[config.mk]
export PLATFORM = asap7
export DESIGN_NAME = mc_controller
export DESIGN_NICKNAME = d
export VERILOG_FILES = /design/src/rtl/mc_controller.sv
export SDC_FILE = /design/constraint.sdc
export NUM_CORES = 1
export LEC_CHECK = 0
export BUFFER_PORTS_ARGS = -buffer_cell BUFx2_ASAP7_75t_R
export CORE_MARGIN = 2
export CORE_UTILIZATION = 35
export CORNER = WC
export CTS_BUF_LIST = BUFx8_ASAP7_75t_R
export DETAILED_ROUTE_END_ITERATION = 7
export PLACE_DENSITY = 0.64
export SYNTH_ARGS = -nofsm -noshare
export SYNTH_HDL_FRONTEND = slang
export SYNTH_SLANG_ARGS = --single-unit
export TNS_END_PERCENT = 100
[constraint.sdc]
# times in ps, capacitances in fF
create_clock -name clk -period 870 [get_ports clk]
set_clock_uncertainty 5 [all_clocks]
set_input_delay 43.5 -clock clk [delete_from_list [all_inputs] [get_ports clk]]
set_output_delay 43.5 -clock clk [all_outputs]
set_load 0.5 [all_outputs]
[src/rtl/mc_controller.sv]
// Multicycle MIPS control FSM: Moore outputs registered alongside the state,
// plus the combinational branch PC-enable term.
module mc_controller (
  input  logic       clk,
  input  logic       reset,
  input  logic [5:0] opcode,
  input  logic [5:0] funct,
  input  logic       Zero,
  output logic       PCEn,
  output logic       IRWrite,
  output logic       RegWrite,
  output logic       MemWrite,
  output logic       RegDst,
  output logic       ALUSrcA,
  output logic [1:0] ALUSrcB,
  output logic [3:0] ALUControl,
  output logic       PCSrc,
  output logic       MemToReg,
  output logic       IorD,
  output logic [3:0] state,
  output logic       badop
);

  localparam logic [5:0] OP_RTYPE = 6'b000000;
  localparam logic [5:0] OP_LW    = 6'b100011;
  localparam logic [5:0] OP_SW    = 6'b101011;
  localparam logic [5:0] OP_BEQ   = 6'b000100;
  localparam logic [5:0] OP_ADDI  = 6'b001000;

  localparam logic [5:0] FN_ADD = 6'b100000;
  localparam logic [5:0] FN_SUB = 6'b100010;
  localparam logic [5:0] FN_AND = 6'b100100;
  localparam logic [5:0] FN_OR  = 6'b100101;
  localparam logic [5:0] FN_SLT = 6'b101010;

  localparam logic [3:0] ALU_ADD = 4'b0010;
  localparam logic [3:0] ALU_SUB = 4'b0110;
  localparam logic [3:0] ALU_AND = 4'b0000;
  localparam logic [3:0] ALU_OR  = 4'b0001;
  localparam logic [3:0] ALU_SLT = 4'b0111;

  typedef enum logic [3:0] {
    S_FETCH  = 4'd0,
    S_DECODE = 4'd1,
    S_MEMADR = 4'd2,
    S_MEMRD  = 4'd3,
    S_MEMWB  = 4'd4,
    S_MEMWR  = 4'd5,
    S_EXEC   = 4'd6,
    S_ALUWB  = 4'd7,
    S_BRANCH = 4'd8,
    S_ADDIEX = 4'd9,
    S_ADDIWB = 4'd10
  } state_t;

  typedef struct packed {
    logic       pcen;
    logic       irwrite;
    logic       regwrite;
    logic       memwrite;
    logic       regdst;
    logic       alusrca;
    logic [1:0] alusrcb;
    logic [3:0] aluctl;
    logic       pcsrc;
    logic       memtoreg;
    logic       iord;
  } ctrl_t;

  state_t     state_q, state_d;
  ctrl_t      ctrl_q, ctrl_d;
  logic       badop_q, badop_d;
  logic       funct_ok;
  logic [3:0] funct_alu;

  always_comb begin
    funct_ok  = 1'b1;
    funct_alu = ALU_ADD;
    case (funct)
      FN_ADD:  funct_alu = ALU_ADD;
      FN_SUB:  funct_alu = ALU_SUB;
      FN_AND:  funct_alu = ALU_AND;
      FN_OR:   funct_alu = ALU_OR;
      FN_SLT:  funct_alu = ALU_SLT;
      default: funct_ok  = 1'b0;
    endcase
  end

  // Instr is held in IR after FETCH, so live opcode/funct are stable here.
  always_comb begin
    state_d = S_FETCH;
    badop_d = badop_q;
    case (state_q)
      S_FETCH:  state_d = S_DECODE;
      S_DECODE: begin
        case (opcode)
          OP_LW, OP_SW: state_d = S_MEMADR;
          OP_RTYPE:     state_d = S_EXEC;
          OP_BEQ:       state_d = S_BRANCH;
          OP_ADDI:      state_d = S_ADDIEX;
          default: begin
            state_d = S_FETCH;
            badop_d = 1'b1;
          end
        endcase
      end
      S_MEMADR: begin
        if (opcode == OP_LW)      state_d = S_MEMRD;
        else if (opcode == OP_SW) state_d = S_MEMWR;
        else                      state_d = S_FETCH;
      end
      S_MEMRD:  state_d = S_MEMWB;
      S_EXEC: begin
        if (funct_ok) begin
          state_d = S_ALUWB;
        end else begin
          state_d = S_FETCH;
          badop_d = 1'b1;
        end
      end
      S_ADDIEX: state_d = S_ADDIWB;
      S_MEMWB, S_MEMWR, S_ALUWB, S_BRANCH, S_ADDIWB: state_d = S_FETCH;
      default:  state_d = S_FETCH;
    endcase
  end

  // Outputs are decoded from the next state so they register together with it.
  always_comb begin
    ctrl_d = '0;
    case (state_d)
      S_FETCH: begin
        ctrl_d.pcen    = 1'b1;
        ctrl_d.irwrite = 1'b1;
        ctrl_d.alusrcb = 2'b01;
        ctrl_d.aluctl  = ALU_ADD;
      end
      S_DECODE: begin
        ctrl_d.alusrcb = 2'b11;
        ctrl_d.aluctl  = ALU_ADD;
      end
      S_MEMADR, S_ADDIEX: begin
        ctrl_d.alusrca = 1'b1;
        ctrl_d.alusrcb = 2'b10;
        ctrl_d.aluctl  = ALU_ADD;
      end
      S_MEMRD: ctrl_d.iord = 1'b1;
      S_MEMWB: begin
        ctrl_d.memtoreg = 1'b1;
        ctrl_d.regwrite = 1'b1;
      end
      S_MEMWR: begin
        ctrl_d.iord     = 1'b1;
        ctrl_d.memwrite = 1'b1;
      end
      S_EXEC: begin
        ctrl_d.alusrca = 1'b1;
        ctrl_d.aluctl  = funct_ok ? funct_alu : ALU_ADD;
      end
      S_ALUWB: begin
        ctrl_d.regdst   = 1'b1;
        ctrl_d.regwrite = 1'b1;
      end
      S_BRANCH: begin
        ctrl_d.alusrca = 1'b1;
        ctrl_d.aluctl  = ALU_SUB;
        ctrl_d.pcsrc   = 1'b1;
      end
      S_ADDIWB: ctrl_d.regwrite = 1'b1;
      default:  ctrl_d = '0;
    endcase
  end

  always_ff @(posedge clk or negedge reset) begin
    if (!reset) begin
      state_q        <= S_FETCH;
      badop_q        <= 1'b0;
      ctrl_q         <= '0;
      ctrl_q.pcen    <= 1'b1;
      ctrl_q.irwrite <= 1'b1;
      ctrl_q.alusrcb <= 2'b01;
      ctrl_q.aluctl  <= ALU_ADD;
    end else begin
      state_q <= state_d;
      badop_q <= badop_d;
      ctrl_q  <= ctrl_d;
    end
  end

  // The only non-registered term: branch taken follows Zero within BRANCH.
  assign PCEn       = ctrl_q.pcen | ((state_q == S_BRANCH) & Zero);
  assign IRWrite    = ctrl_q.irwrite;
  assign RegWrite   = ctrl_q.regwrite;
  assign MemWrite   = ctrl_q.memwrite;
  assign RegDst     = ctrl_q.regdst;
  assign ALUSrcA    = ctrl_q.alusrca;
  assign ALUSrcB    = ctrl_q.alusrcb;
  assign ALUControl = ctrl_q.aluctl;
  assign PCSrc      = ctrl_q.pcsrc;
  assign MemToReg   = ctrl_q.memtoreg;
  assign IorD       = ctrl_q.iord;
  assign state      = state_q;
  assign badop      = badop_q;

endmodule
[asap7_excerpts/config.mk]
# Some lines of asap7/config.mk
# The design's config.mk overrides what is set with ?=.
export DONT_USE_CELLS          = *x1p*_ASAP7* *xp*_ASAP7*
export DONT_USE_CELLS          += SDF* ICG*
export IO_PLACER_H             ?= M4
export IO_PLACER_V             ?= M5
export PLACE_DENSITY ?= 0.60
export MIN_ROUTING_LAYER       ?= M2
export MIN_CLK_ROUTING_LAYER   ?= M4
export MAX_ROUTING_LAYER       ?= M7
[asap7_excerpts/tech.lef]
# Some lines of asap7/lef/asap7_tech_1x_201209.lef
LAYER M2
  TYPE ROUTING ;
  DIRECTION HORIZONTAL ;
  WIDTH 0.018 ;
  PITCH 0.045 0.036 ;
END M2
LAYER M3
  TYPE ROUTING ;
  DIRECTION VERTICAL ;
  PITCH 0.036 ;
  WIDTH 0.018 ;
END M3
LAYER M4
  TYPE ROUTING ;
  DIRECTION HORIZONTAL ;
  PITCH 0.048 ;
  WIDTH 0.024 ;
END M4
LAYER M5
  TYPE ROUTING ;
  DIRECTION VERTICAL ;
  PITCH 0.048 ;
  WIDTH 0.024 ;
END M5
LAYER M6
  TYPE ROUTING ;
  DIRECTION HORIZONTAL ;
  PITCH 0.064 ;
  WIDTH 0.032 ;
END M6
LAYER M7
  TYPE ROUTING ;
  DIRECTION VERTICAL ;
  PITCH 0.064 ;
  WIDTH 0.032 ;
  TYPE ROUTING ;
  DIRECTION VERTICAL ;
END M7
# Some lines of asap7/lef/asap7sc7p5t_28_R_1x_220121a.lef
SITE asap7sc7p5t
  CLASS CORE ;
  SIZE 0.054 BY 0.270 ;
END asap7sc7p5t
[asap7_excerpts/setRC.tcl]
# Some lines of asap7/setRC.tcl
# kohm/um and fF/um, for estimates until the routed wires are extracted.
set_layer_rc -layer M2 -resistance 4.62311E-02 -capacitance 1.84542E-01
set_layer_rc -layer M3 -resistance 3.63251E-02 -capacitance 1.53955E-01
set_layer_rc -layer M4 -resistance 2.03083E-02 -capacitance 1.89434E-01
set_layer_rc -layer M5 -resistance 1.93005E-02 -capacitance 1.71593E-01
set_layer_rc -layer M6 -resistance 1.18619E-02 -capacitance 1.76146E-01
set_layer_rc -layer M7 -resistance 1.25311E-02 -capacitance 1.47030E-01
set_wire_rc -signal -resistance 3.23151E-02 -capacitance 1.73323E-01
set_wire_rc -clock -resistance 5.13971E-02 -capacitance 1.44549E-01
[asap7_excerpts/cells.lib]
/* An excerpt, not the whole library; the values are those that the flow read. It holds, for a
   selection of cell families, the type with the most total area after synthesis of run 1. It also
   covers part of the worst setup path after layout of run 1. Delay tables are given for some arcs
   of that path. All files have the units and conditions of the first. Other cells, attributes and
   tables are omitted. */
/* asap7/lib/NLDM/asap7sc7p5t_INVBUF_RVT_SS_nldm_220122.lib.gz */
library (asap7sc7p5t_INVBUF_RVT_SS_nldm_211120) {
  delay_model : table_lookup;
  capacitive_load_unit (1,ff);
  leakage_power_unit : "1pW";
  time_unit : "1ps";
  voltage_unit : "1V";
  input_threshold_pct_fall : 50;
  input_threshold_pct_rise : 50;
  nom_temperature : 100;
  nom_voltage : 0.63;
  output_threshold_pct_fall : 50;
  output_threshold_pct_rise : 50;
  slew_lower_threshold_pct_fall : 10;
  slew_lower_threshold_pct_rise : 10;
  slew_upper_threshold_pct_fall : 90;
  slew_upper_threshold_pct_rise : 90;
  operating_conditions (PVT_0P63V_100C) {
    process : 1;
    temperature : 100;
    voltage : 0.63;
  }
  cell (INVx1_ASAP7_75t_R) {
    area : 0.04374;
    leakage_power () {
      value : 707.158;
    }
    pin (Y) {
      direction : output;
      function : "!A";
    }
    pin (A) {
      direction : input;
      capacitance : 0.578766;
    }
  }
}
/* asap7/lib/NLDM/asap7sc7p5t_SEQ_RVT_SS_nldm_220123.lib */
library (asap7sc7p5t_SEQ_RVT_SS_nldm_220123) {
  cell (DFFASRHQNx1_ASAP7_75t_R) {
    area : 0.37908;
    leakage_power () {
      value : 4004.39;
    }
    pin (QN) {
      direction : output;
      function : "IQN";
    }
    pin (CLK) {
      direction : input;
      capacitance : 0.433982;
    }
    pin (D) {
      direction : input;
      capacitance : 0.527811;
    }
    pin (RESETN) {
      direction : input;
      capacitance : 0.704025;
    }
    pin (SETN) {
      direction : input;
      capacitance : 1.02641;
    }
    ff (IQN,IQNN) {
      clear : "!SETN";
      clocked_on : "CLK";
      next_state : "!D";
      preset : "!RESETN";
    }
  }
}
/* asap7/lib/NLDM/asap7sc7p5t_SIMPLE_RVT_SS_nldm_211120.lib.gz */
library (asap7sc7p5t_SIMPLE_RVT_SS_nldm_211120) {
  lu_table_template (delay_template_7x7_x1) {
    variable_1 : input_net_transition;
    variable_2 : total_output_net_capacitance;
  }
  cell (AND3x1_ASAP7_75t_R) {
    area : 0.08748;
    leakage_power () {
      value : 1507.8;
    }
    pin (Y) {
      direction : output;
      function : "(A * B * C)";
      timing () {
        related_pin : "C";
        timing_sense : positive_unate;
        timing_type : combinational;
        cell_rise (delay_template_7x7_x1) {
          index_1 ("5, 10, 20, 40, 80, 160, 320");
          index_2 ("0.72, 1.44, 2.88, 5.76, 11.52, 23.04, 46.08");
          values ( \
            "34.1671, 40.0659, 50.325, 69.287, 106.292, 179.949, 327.05", \
            "35.3801, 41.2775, 51.5243, 70.4893, 107.495, 181.143, 328.236", \
            "37.4584, 43.3285, 53.571, 72.5493, 109.565, 183.218, 330.315", \
            "41.2338, 47.1267, 57.3482, 76.3289, 113.352, 187.009, 334.128", \
            "47.3412, 53.3992, 63.8947, 83.0765, 120.132, 193.68, 340.797", \
            "56.6691, 63.0106, 73.7099, 93.0475, 130.483, 204.179, 351.303", \
            "70.0145, 76.8904, 88.2058, 107.824, 145.312, 219.354, 366.719" \
          );
        }
      }
    }
    pin (A) {
      direction : input;
      capacitance : 0.548668;
    }
    pin (B) {
      direction : input;
      capacitance : 0.511133;
    }
    pin (C) {
      direction : input;
      capacitance : 0.510343;
    }
  }
  cell (NAND2x1_ASAP7_75t_R) {
    area : 0.08748;
    leakage_power () {
      value : 1019.9;
    }
    pin (Y) {
      direction : output;
      function : "(!A) + (!B)";
    }
    pin (A) {
      direction : input;
      capacitance : 0.924899;
    }
    pin (B) {
      direction : input;
      capacitance : 0.924444;
    }
  }
  cell (NAND3x1_ASAP7_75t_R) {
    area : 0.16038;
    pin (Y) {
      direction : output;
      function : "(!A) + (!B) + (!C)";
      timing () {
        related_pin : "C";
        timing_sense : negative_unate;
        timing_type : combinational;
        cell_rise (delay_template_7x7_x1) {
          index_1 ("5, 10, 20, 40, 80, 160, 320");
          index_2 ("0.72, 1.44, 2.88, 5.76, 11.52, 23.04, 46.08");
          values ( \
            "20.6002, 25.4855, 35.0148, 53.7367, 90.8322, 164.727, 312.306", \
            "22.3286, 27.2082, 36.7622, 55.5866, 92.689, 166.535, 314.151", \
            "25.7117, 30.7018, 40.155, 58.9851, 96.0636, 169.894, 317.38", \
            "33.1053, 38.0944, 47.6489, 66.283, 103.368, 177.393, 324.697", \
            "45.269, 51.6593, 62.7538, 81.597, 118.848, 191.951, 339.475", \
            "62.1968, 71.0444, 86.0838, 110.443, 149.049, 222.959, 369.684", \
            "87.4786, 99.1038, 119.175, 151.965, 203.76, 284.816, 431.469" \
          );
        }
      }
    }
    pin (A) {
      direction : input;
      capacitance : 1.2053;
    }
    pin (B) {
      direction : input;
      capacitance : 1.17111;
    }
    pin (C) {
      direction : input;
      capacitance : 1.11928;
    }
  }
}
* Use of the excerpt's cells after synthesis of run 1
** Cells by type
- DFFASRHQNx1 :: count 18, total area 6.823 um2
- INVx1 :: count 28, total area 1.225 um2
- AND3x1 :: count 8, total area 0.700 um2
- NAND2x1 :: count 7, total area 0.612 um2
- NAND3x1 :: count 2, total area 0.321 um2
- other types (28) :: count 54, total area 5.701 um2
- all cells :: count 117, total area 15.382 um2

* Worst setup path after layout of run 1, arc by arc
With extracted wires. A load is pins plus wire; the timer also models wire resistance, so a delay can differ from the table's value at that load.
** Launch
- Path type :: register -> register
- Clock arrival at the launching flip-flop :: 61.6 ps
** Arc by arc
- DFFASRHQNx1 :: timing arc CLK->QN, edge in and out rise->rise, input wire delay 0.0 ps, slew at the input 20.2 ps, fanout 9, load capacitance 6.30 fF, cell delay 128.3 ps
- INVx1 :: timing arc A->Y, edge in and out rise->fall, input wire delay 0.7 ps, slew at the input 110.8 ps, fanout 4, load capacitance 2.73 fF, cell delay 48.7 ps
- AND4x1 :: timing arc D->Y, edge in and out fall->fall, input wire delay 0.1 ps, slew at the input 53.9 ps, fanout 1, load capacitance 1.24 fF, cell delay 41.9 ps
- NAND3x1 :: timing arc C->Y, edge in and out fall->rise, input wire delay 0.1 ps, slew at the input 20.1 ps, fanout 7, load capacitance 5.52 fF, cell delay 57.2 ps
- AND3x1 :: timing arc A->Y, edge in and out rise->rise, input wire delay 0.4 ps, slew at the input 98.7 ps, fanout 4, load capacitance 2.51 fF, cell delay 68.1 ps
- AND3x1 :: timing arc C->Y, edge in and out rise->rise, input wire delay 0.2 ps, slew at the input 46.8 ps, fanout 1, load capacitance 0.67 fF, cell delay 41.8 ps
** End of the path
- Arrival :: 449.2 ps
- Required time :: 898.8 ps
- Path slack :: 449.6 ps

==> impl_table.tex, run 1 <==
\begin{tabular}{lr}
\hline
Metric & Value \\
\hline
\multicolumn{2}{l}{\textbf{Critical path}} \\
Data arrival time of the worst path & between 400 and 500 ps \\
Critical Path Sink & IRWrite \\
Path type of the worst setup path & flop to flop \\
Capture point of the worst reg-to-reg path & IRWrite \\
Launching point of the worst reg2reg path & state[1] \\
Cell depth of the worst flop-to-flop path & 5 \\
Nature of the critical path endpoint & flop \\
Setup crit start & state[1] \\
Critical Path Start Type & flop \\
Slack of the worst reg-to-reg path & 450 ps \\
Largest fanout on the critical path & 9 \\
Data required, critical path & approximately 900 ps \\
\multicolumn{2}{l}{\textbf{Die}} \\
Effective utilization at floorplan & a little under two fifths \\
Num rows & 23 \\
Die W & about 11 um \\
Floorplan die area & between 100 and 150 um2 \\
Count of boundary I/O pins & 35 \\
Core box area & between 40 and 50 um2 \\
Die height & 10.63 um \\
\multicolumn{2}{l}{\textbf{Clocking}} \\
CTS clock-pin slew for the worst setup and hold paths & about 21 ps \\
Clock tree from TritonCTS & done \\
Worst-Skew Late Latency & slightly above 60 ps \\
Maximum clock path buffer count & 2 \\
Number of buffers created by CTS & 3 \\
\# Post-CTS Setup Buffers & 0 \\
Count of cells resized by post-cts repair & 0 \\
Clk sinks & 18 \\
Maximum level of the CTS H-tree & 1 \\
Buffer type at the clock tree root & BUFx8\_ASAP7\_75t\_R \\
\multicolumn{2}{l}{\textbf{Drt}} \\
Residual DRC count & 0 \\
Pre-antenna DRT Iters & 2 \\
Average detailed-routed wire length per instance & roughly 1.5 um \\
Final WL & $\sim$320 um \\
Via count & around 1,200 \\
Vias per cell & around 5.4 \\
Post-detailed-route count of antenna-violating nets & 0 \\
Initial DRC count & 20 \\
\multicolumn{2}{l}{\textbf{Synthesis}} \\
Post-Syn Area & roughly 15 um2 \\
Number of synthesized register bits & 18 \\
Synth Warn \# & 1 \\
Synthesized area per cell & between 0.1 and 0.15 um2 \\
Count of distinct cell types in the synthesized netlist & 33 \\
Synth Instances & approximately 120 \\
Fraction of the yosys area taken by sequential cells & around 44\% \\
\multicolumn{2}{l}{\textbf{Place}} \\
IO Port Bufs & 33 \\
Worst slack, placed & roughly 450 ps \\
Detailed placement HPWL & about 280 um \\
Routability congestion estimate & 0.5102 \\
\multicolumn{2}{l}{\textbf{Timing}} \\
Time the worst path needs with I/O delays and setup & 420.4 ps \\
Total negative slack & 0 ps \\
Slew Limit Fails & 0 \\
Worst slew slack as a fraction of its limit & between 60\% and 70\% \\
Maximum clock rate & 2379 MHz \\
Tightest Pin Transition & about 120 ps \\
Post-route fraction of the period consumed by the critical path & about half \\
RSZ-0062 raised after global routing & false \\
Final hold violation count & 0 \\
Final WS setup & $\sim$450 ps \\
Setup-failing EPs final & 0 \\
\multicolumn{2}{l}{\textbf{Pwr}} \\
Worst vdd rail ir drop & around 1.1 mV \\
Cell-internal power & between 0.00004 and 0.00005 W \\
Power density relative to cell area & 3013 nW/um2 \\
Flop pwr share & 33.8\% \\
Net load switching power & approximately 0.000019 W \\
Portion of total power attributed to combinational logic & between 30\% and 40\% \\
Sw Ratio & between 30\% and 40\% \\
Reported leakage power & between 200 and 250 nW \\
Portion of total power attributed to the clock network & between 20\% and 30\% \\
\multicolumn{2}{l}{\textbf{Layout}} \\
Final-stage net count & $\sim$180 \\
Highest-count cells in the layout ignoring fill and taps & BUFx2\_ASAP7\_75t\_R, INVx1\_ASAP7\_75t\_R, DFFASRHQNx1\_ASAP7\_75t\_R, TIEHIx1\_ASAP7\_75t\_R, AND3x1\_ASAP7\_75t\_R \\
Leading cell type in the layout, fill and taps excluded & BUFx2\_ASAP7\_75t\_R \\
Area Growth Syn to Fin & 31.47\% \\
Number of diodes & 0 \\
Flip-flop count of the largest register, all copies and words added & 4 \\
Final-layout fill cell count & 240 \\
Proportion of layout cells with a drive suffix above 1 & $\sim$34\% \\
\multicolumn{2}{l}{\textbf{Global route}} \\
Number of global-route vias before repair & between 1,000 and 1,500 \\
Global-route wire length before repair & about 520 um \\
Overall track demand over capacity in global routing & $\sim$3.6\% \\
Maximum number of pins on one net before global-route repair & 19 \\
Total overflow reported by the global router & 0 \\
\multicolumn{2}{l}{\textbf{Flow run}} \\
Count of max-cap constraint violations & 0 \\
\multicolumn{2}{l}{\textbf{Hold path}} \\
Path class of the lowest-slack min-delay path & primary input to async pin \\
\multicolumn{2}{l}{\textbf{Status}} \\
Result of the run & complete, no violations \\
\hline
\end{tabular}
==> metrics by stage <==
stage	total power (W)	hold slack, ps	utilization, %	cells	area [um2]
after global routing	0.00006332	15.86	49.84	213	20.22
after CTS	0.00006139	15.79	49.84	213	20.22
after floorplan	0.00003767	-4.342	-	134	16.13
after global placement	0.00004311	63.53	47.93	208	19.45
after detailed placement	0.00004320	64.06	47.93	208	19.45
final	0.00006094	12.61	49.84	213	20.22
==> routing by layer <==
layer	global-route usage (%)	vias to the layer above	wire (um)	part of all wire, %
M1	-	462	-	-
M2	7.331	599	116	37
M3	6.491	71	144	46
M4	1.512	21	34	11
M5	2.295	0	20	6.3
M6	0	0	0	0
M7	0	-	0	0
==> critical path, cell delays in order, from the launching register on <==
cell	delay [ps]
DFFASRHQNx1_ASAP7_75t_R	128
INVx1_ASAP7_75t_R	49
AND4x1_ASAP7_75t_R	42
NAND3x1_ASAP7_75t_R	57
AND3x1_ASAP7_75t_R	68
AND3x1_ASAP7_75t_R	42
==> logic make-up after synthesis <==
family,share of synthesized area (%)
buffers and inverters,10.71
and+or+nand+nor,31.66
other,0.5687
AOI/OAI and AO/OA,11.66
DFF,44.36
xor gates and xnor gates,1.043
==> cell usage after synthesis (all sizes together) <==
cell type	n	area share, %
AND2	6	3.4
AND3	8	4.5
AND4	5	3.4
AND5	2	2.7
AO21	6	3.4
AO32	1	0.76
AOI22	1	0.95
BUF	5	2.7
DFFASRHQN	18	44
INV	28	8.0
NAND2	7	4.0
NAND3	2	2.1
NOR2	5	2.8
OA211	2	1.5
OA22	1	0.95
OA31	1	1.4
OA33	1	0.95
OAI21	1	0.76
OAI22	1	0.95
OR2	4	3.0
OR3	6	3.4
OR4	1	0.66
OR5	2	1.6
TIEHI	1	0.28
TIELO	1	0.28
XNOR2	1	1.0
==> layout make-up <==
type	instances	area (um2)	area share, %
multi-input combinational	64	6.823	33.74
tie	19	0.8311	4.110
sequential	18	6.823	33.74
clock buffer	4	0.6998	3.461
timing repair buffer	34	2.479	12.26
tap	46	1.341	6.633
inverter	28	1.225	6.056
==> power groups by stage <==
stage	clock, W	combinational, W	sequential [W]
floorplan	0	0.0000183	0.0000193
finish	0.0000182	0.0000222	0.0000206
CTS	0.0000183	0.0000224	0.0000206
global placement	0	0.0000223	0.0000208
detailed placement	0	0.0000223	0.0000209
global route	0.0000189	0.0000236	0.0000208
==> repair_timing <==
action,CTS,global route
hold buffers,1,0
setup endpoints to repair,0,0
hold endpoints to repair,15,0
==> worst min path at each step <==
stage	end	slack [ps]	depth (start not counted)
6_report	MemWrite	13	2
3_3_place_gp	ALUControl[0]	64	1
2_1_floorplan	ALUControl[1]	-4	0
5_1_grt	ALUSrcB[1]	16	2
4_1_cts	ALUSrcB[1]	16	2
3_5_place_dp	ALUSrcB[1]	64	1
No activity file was read; power rests on OpenSTA's default activity.
==> run 2, diff against run 1 <==
--- a/config.mk
+++ b/config.mk
@@ -11,7 +11,7 @@
 export CORNER = WC
 export CTS_BUF_LIST = BUFx8_ASAP7_75t_R
 export DETAILED_ROUTE_END_ITERATION = 7
-export PLACE_DENSITY = 0.64
+export PLACE_DENSITY = 0.66
 export SYNTH_ARGS = -nofsm -noshare
 export SYNTH_HDL_FRONTEND = slang
 export SYNTH_SLANG_ARGS = --single-unit
==> constraint.sdc (replaced) <==
# times in ps, capacitances in fF
create_clock -name clk -period 360 [get_ports clk]
set_clock_uncertainty 5 [all_clocks]
set_input_delay 18 -clock clk [delete_from_list [all_inputs] [get_ports clk]]
set_output_delay 18 -clock clk [all_outputs]
set_load 0.5 [all_outputs]
==> impl_table.tex, run 2 (same netlist as run 1, synthesis figures left out) <==
\begin{tabular}{lr}
\hline
Metric & Value \\
\hline
\multicolumn{2}{l}{\textbf{Hold path}} \\
Cells on Worst Hold Path & 3 \\
Path class of the lowest-slack min-delay path & primary input to flop \\
\multicolumn{2}{l}{\textbf{Timing}} \\
Total negative slack & -81.83 ps \\
Slew Limit Fails & 0 \\
Post-route fraction of the period consumed by the critical path & 104.8\% \\
Maximum clock rate & about 2700 MHz \\
Worst slew slack as a fraction of its limit & between 60 and 70\% \\
Time the worst path needs with I/O delays and setup & $\sim$380 ps \\
Final worst hold slack & between 7 and 8 ps \\
Final WS setup & -17.33 ps \\
Final hold violation count & 0 \\
Setup-failing EPs final & 6 \\
Tightest Pin Transition & $\sim$100 ps \\
RSZ-0062 raised after global routing & true \\
\multicolumn{2}{l}{\textbf{Layout}} \\
Proportion of layout cells with a drive suffix above 1 & between 40\% and 50\% \\
Flip-flop count of the largest register, all copies and words added & 4 \\
Leading cell type in the layout, fill and taps excluded & BUFx2\_ASAP7\_75t\_R \\
Highest-count cells in the layout ignoring fill and taps & BUFx2\_ASAP7\_75t\_R, INVx1\_ASAP7\_75t\_R, DFFASRHQNx1\_ASAP7\_75t\_R, TIEHIx1\_ASAP7\_75t\_R \\
Number of diodes & 0 \\
Post-route cell area & 22.61 um2 \\
Core occupancy in the finished layout & between 50\% and 60\% \\
Area Growth Syn to Fin & 47.01\% \\
Final-stage net count & approximately 210 \\
\multicolumn{2}{l}{\textbf{Pwr}} \\
Power density relative to cell area & between 7000 and 8000 nW/um2 \\
Total power & between 0.00015 and 0.0002 W \\
Worst vdd rail ir drop & roughly 2.4 mV \\
Reported leakage power & between 200 and 300 nW \\
\multicolumn{2}{l}{\textbf{Critical path}} \\
Cell depth of the worst flop-to-flop path & 5 \\
Critical Path Start Type & flop \\
Data arrival time of the worst path & slightly above 400 ps \\
Nature of the critical path endpoint & flop \\
Largest fanout on the critical path & 5 \\
Path type of the worst setup path & flop to flop \\
Data required, critical path & 388 ps \\
\multicolumn{2}{l}{\textbf{Status}} \\
Result of the run & finished, violations left \\
Violated checks & setup timing \\
\multicolumn{2}{l}{\textbf{Die}} \\
Effective utilization at floorplan & between 30\% and 40\% \\
Core box area & between 40 and 50 um2 \\
Die W & $\sim$11 um \\
Num rows & 23 \\
Floorplan die area & around 110 um2 \\
Count of boundary I/O pins & 35 \\
Die height & $\sim$11 um \\
\multicolumn{2}{l}{\textbf{Drt}} \\
Pre-antenna DRT Iters & 3 \\
Post-detailed-route count of antenna-violating nets & 0 \\
Vias per cell & 5.420 \\
Initial DRC count & 10 \\
Average detailed-routed wire length per instance & between 1.5 and 2 um \\
Final WL & between 300 and 400 um \\
Via count & around 1,300 \\
Residual DRC count & 0 \\
\multicolumn{2}{l}{\textbf{Clocking}} \\
Number of buffers created by CTS & 3 \\
Maximum clock path buffer count & 2 \\
Buffer type at the clock tree root & BUFx8\_ASAP7\_75t\_R \\
CTS clock-pin slew for the worst setup and hold paths & 21 ps \\
Clock tree from TritonCTS & done \\
Maximum level of the CTS H-tree & 1 \\
Worst-Skew Late Latency & around 63 ps \\
Clk sinks & 18 \\
\multicolumn{2}{l}{\textbf{Global route}} \\
Total overflow reported by the global router & 0 \\
Global-route wire length before repair & between 500 and 600 um \\
Overall track demand over capacity in global routing & approximately 4.2\% \\
Maximum number of pins on one net before global-route repair & 16 \\
Number of global-route vias before repair & between 1,000 and 1,500 \\
\multicolumn{2}{l}{\textbf{Place}} \\
Routability congestion estimate & between 0.5 and 0.6 \\
Area post-placement & $\sim$21 um2 \\
IO Port Bufs & 33 \\
Detailed placement HPWL & between 300 and 400 um \\
\multicolumn{2}{l}{\textbf{Flow run}} \\
Count of max-cap constraint violations & 0 \\
\hline
\end{tabular}
[run 2: cell count changes in the layout (fill, tap and decap cells not counted), moves of 2 or more]
| cell | before | now |
|---|---|---|
| BUFx3_ASAP7_75t_R | 0 | 5 |
| INVx2_ASAP7_75t_R | 0 | 2 |
| INVx1_ASAP7_75t_R | 28 | 26 |
| BUFx2_ASAP7_75t_R | 34 | 58 |
[run 2: metal layers]
| metal | part of all wire, % | global-route usage, % | vias up | wire length [um] |
|---|---|---|---|---|
| M2 | 33 | 7.651 | 696 | 125 |
| M3 | 51 | 9.103 | 78 | 192 |
| M6 | 0 | 0 | 0 | 0 |
| M5 | 6.1 | 2.332 | 0 | 23 |
| M7 | 0 | 0 | - | 0 |
| M4 | 8.8 | 1.152 | 21 | 33 |
| M1 | - | - | 522 | - |
[run 2: worst paths after layout]
path | from | endpoint | slack, ps
min | funct[0] | ALUControl[0] | 8
max in group asynchronous | reset | state[1] | 246
max | state[2] | ALUControl[2] | -17
min reg2reg | badop | badop | 76
min in group asynchronous | reset | ALUSrcB[0] | 10
max reg2reg | state[2] | ALUControl[2] | -17
[run 2: through the flow]
step / cells / setup slack, ps
final: 243 / -17.33
after global placement: 230 / -22.19
after detailed placement: 230 / -22.16
after floorplan: 134 / -11.54
after global routing: 243 / -23.72
after CTS: 242 / -11.16
[run 2: worst max-delay path, stage by stage, from the launching register on]
cell and delay [ps]:
DFFASRHQNx1_ASAP7_75t_R 119, NAND2x1_ASAP7_75t_R 47, OR2x2_ASAP7_75t_R 38, OA33x2_ASAP7_75t_R 42
AND5x2_ASAP7_75t_R 65, OR2x6_ASAP7_75t_R 32
[run 2: cell type report]
cell class | instances | area (um2)
fill | 225 | 17.96
multi-input combinational | 64 | 6.853
sequential | 18 | 6.823
timing repair buffer | 64 | 4.811
tap | 46 | 1.341
inverter | 28 | 1.254
tie | 19 | 0.8311
clock buffer | 4 | 0.6998
[run 2: report_power, final]
group,switching (W),internal (W)
sequential,0.00000327,0.0000434
clock,0.0000151,0.0000294
combinational,0.0000310,0.0000389
total,0.0000494,0.000112
[run 2: repair_timing]
action                                  4_1_cts  5_1_grt
hold endpoints to repair                     18        0
endpoints found under the setup margin        6        7
setup buffers                                 4        1
hold buffers                                  4        0
pin swaps                                    10        6
gates resized for setup                       6        0
==> run 3, diff against run 2 <==
--- a/config.mk
+++ b/config.mk
@@ -5,13 +5,13 @@
 export SDC_FILE = /design/constraint.sdc
 export NUM_CORES = 1
 export LEC_CHECK = 0
-export BUFFER_PORTS_ARGS = -buffer_cell BUFx2_ASAP7_75t_R
 export CORE_MARGIN = 2
 export CORE_UTILIZATION = 35
 export CORNER = WC
 export CTS_BUF_LIST = BUFx8_ASAP7_75t_R
 export DETAILED_ROUTE_END_ITERATION = 7
-export PLACE_DENSITY = 0.66
+export DONT_BUFFER_PORTS = 1
+export PLACE_DENSITY = 0.58
 export SYNTH_ARGS = -nofsm -noshare
 export SYNTH_HDL_FRONTEND = slang
 export SYNTH_SLANG_ARGS = --single-unit
==> impl_table.tex, run 3 (same netlist as run 1, synthesis figures left out) <==
\begin{tabular}{lr}
\hline
Metric & Value \\
\hline
\multicolumn{2}{l}{\textbf{Status}} \\
Result of the run & finished, violations left \\
Violated checks & setup timing \\
\multicolumn{2}{l}{\textbf{Timing}} \\
Setup-failing EPs final & 5 \\
RSZ-0062 raised after global routing & true \\
Worst slew slack as a fraction of its limit & between 60 and 70\% \\
Tightest Pin Transition & between 90 and 100 ps \\
Post-route fraction of the period consumed by the critical path & 105.1\% \\
Final worst hold slack & about 4.6 ps \\
Final WS setup & -18.31 ps \\
Slew Limit Fails & 0 \\
Maximum clock rate & 2643 MHz \\
Time the worst path needs with I/O delays and setup & roughly 380 ps \\
Total negative slack & -52.07 ps \\
Final hold violation count & 0 \\
\multicolumn{2}{l}{\textbf{Flow run}} \\
Count of max-cap constraint violations & 0 \\
\multicolumn{2}{l}{\textbf{Critical path}} \\
Largest fanout on the critical path & 4 \\
Setup crit start & state[1] \\
Data arrival time of the worst path & about 400 ps \\
Critical Path Start Type & flop \\
Path type of the worst setup path & flop to flop \\
Data required, critical path & between 300 and 400 ps \\
Launching point of the worst reg2reg path & state[1] \\
Nature of the critical path endpoint & flop \\
\multicolumn{2}{l}{\textbf{Place}} \\
Detailed placement HPWL & approximately 290 um \\
Worst slack, placed & -20.80 ps \\
Routability congestion estimate & between 0.4 and 0.5 \\
Area post-placement & 18.78 um2 \\
IO Port Bufs & 0 \\
\multicolumn{2}{l}{\textbf{Global route}} \\
Global routing's busiest layer & M3 \\
Overall track demand over capacity in global routing & 3.937\% \\
Fraction of M4 tracks used by global routing & $\sim$1.8\% \\
Global-route wire length before repair & 575 um \\
GR Layer Usage M3 & between 7 and 8\% \\
Number of global-route vias before repair & roughly 1,200 \\
Maximum number of pins on one net before global-route repair & 16 \\
M2 Use GR & 7.337\% \\
Total overflow reported by the global router & 0 \\
\multicolumn{2}{l}{\textbf{Layout}} \\
Number of diodes & 0 \\
Area Growth Syn to Fin & 38.10\% \\
Highest-count cells in the layout ignoring fill and taps & BUFx2\_ASAP7\_75t\_R, INVx1\_ASAP7\_75t\_R, DFFASRHQNx1\_ASAP7\_75t\_R, TIEHIx1\_ASAP7\_75t\_R, BUFx3\_ASAP7\_75t\_R \\
Final-stage net count & 195 \\
Post-route cell area & about 21 um2 \\
Leading cell type in the layout, fill and taps excluded & BUFx2\_ASAP7\_75t\_R \\
Proportion of layout cells with a drive suffix above 1 & 41.01\% \\
Flip-flop count of the largest register, all copies and words added & 4 \\
\multicolumn{2}{l}{\textbf{Die}} \\
Die height & 10.63 um \\
Num rows & 23 \\
Die W & 10.63 um \\
Count of boundary I/O pins & 35 \\
Effective utilization at floorplan & about 38\% \\
Floorplan die area & between 100 and 150 um2 \\
Core box area & $\sim$41 um2 \\
\multicolumn{2}{l}{\textbf{Pwr}} \\
Total power & 0.0001487 W \\
Reported leakage power & between 200 and 250 nW \\
Power density relative to cell area & between 6000 and 7000 nW/um2 \\
Worst vdd rail ir drop & $\sim$2.1 mV \\
\multicolumn{2}{l}{\textbf{Clocking}} \\
CTS clock-pin slew for the worst setup and hold paths & about 20 ps \\
Number of buffers created by CTS & 3 \\
Worst-Skew Late Latency & $\sim$60 ps \\
Maximum clock path buffer count & 2 \\
Maximum level of the CTS H-tree & 1 \\
Buffer type at the clock tree root & BUFx8\_ASAP7\_75t\_R \\
Clk sinks & 18 \\
Clock tree from TritonCTS & done \\
\multicolumn{2}{l}{\textbf{Drt}} \\
Via count & around 1,200 \\
Vias per cell & around 5.5 \\
Pre-antenna DRT Iters & 3 \\
Initial DRC count & 12 \\
Post-detailed-route count of antenna-violating nets & 0 \\
Final WL & 356 um \\
Average detailed-routed wire length per instance & between 1.5 and 2 um \\
Residual DRC count & 0 \\
\multicolumn{2}{l}{\textbf{Hold path}} \\
Path class of the lowest-slack min-delay path & primary input to flop \\
Min-Delay Startpoint & opcode[2] \\
\hline
\end{tabular}
[run 3: cell count changes in the layout (fill, tap and decap cells not counted), sizes merged]
cell  previous run  this run
BUF             68        49
[run 3: final cells by class]
| cell class | instances | area (um2) |
|---|---|---|
| fillers | 236 | 19.33 |
| multi-input cells | 64 | 6.896 |
| flip-flops and latches | 18 | 6.823 |
| repair buffers | 46 | 3.543 |
| well taps | 46 | 1.341 |
| inverters | 28 | 1.283 |
| tie cells | 19 | 0.8311 |
| clock buffers | 3 | 0.5249 |
[run 3: timing repair]
item | 4_1_cts | 5_1_grt
setup buffers | 5 | 3
hold buffers | 15 | 0
setup endpoints to repair | 7 | 9
gates resized for setup | 4 | 4
hold endpoints to repair | 23 | 0
pin swaps | 10 | 4
gates cloned | 0 | 0
[run 3: worst max-delay path, stage by stage, from the launching register on]
cell and delay (ps):
DFFASRHQNx1_ASAP7_75t_R 105, BUFx3_ASAP7_75t_R 45, NAND2x1_ASAP7_75t_R 17, OA31x2_ASAP7_75t_R 40, AO21x1_ASAP7_75t_R 40, AND4x2_ASAP7_75t_R 59
AND3x1_ASAP7_75t_R 37
[run 3: per-stage QoR]
stage          util [%]  std cells
5_1_grt           52.35        224
3_5_place_dp      46.28        198
6_report          52.35        224
4_1_cts           51.63        221
2_1_floorplan         -        134
3_3_place_gp      46.28        198
[run 3: metal layers]
metal  vias to the layer above  routed length (um)
M7                           -                   0
M6                           0                   0
M5                           0                  21
M4                          17                  40
M3                          72                 169
M2                         649                 124
M1                         485                   -
[run 3: report_power, final]
group	switching (W)	internal (W)	total [W]
clock network	0.0000134	0.0000222	0.0000355
registers	0.00000285	0.0000435	0.0000464
logic	0.0000300	0.0000366	0.0000668
total	0.0000462	0.000102	0.000149
[run 3: final timing paths]
| kind | cells after the start | end | slack, ps |
|---|---|---|---|
| setup / recovery | 6 | IRWrite | -18 |
| hold / removal | 3 | MemWrite | 5 |
| setup reg to reg | 6 | IRWrite | -18 |
| hold reg to reg | 1 | badop | 78 |
| max in group asynchronous | 5 | state[0] | 250 |
| min in group asynchronous | 4 | IRWrite | 9 |
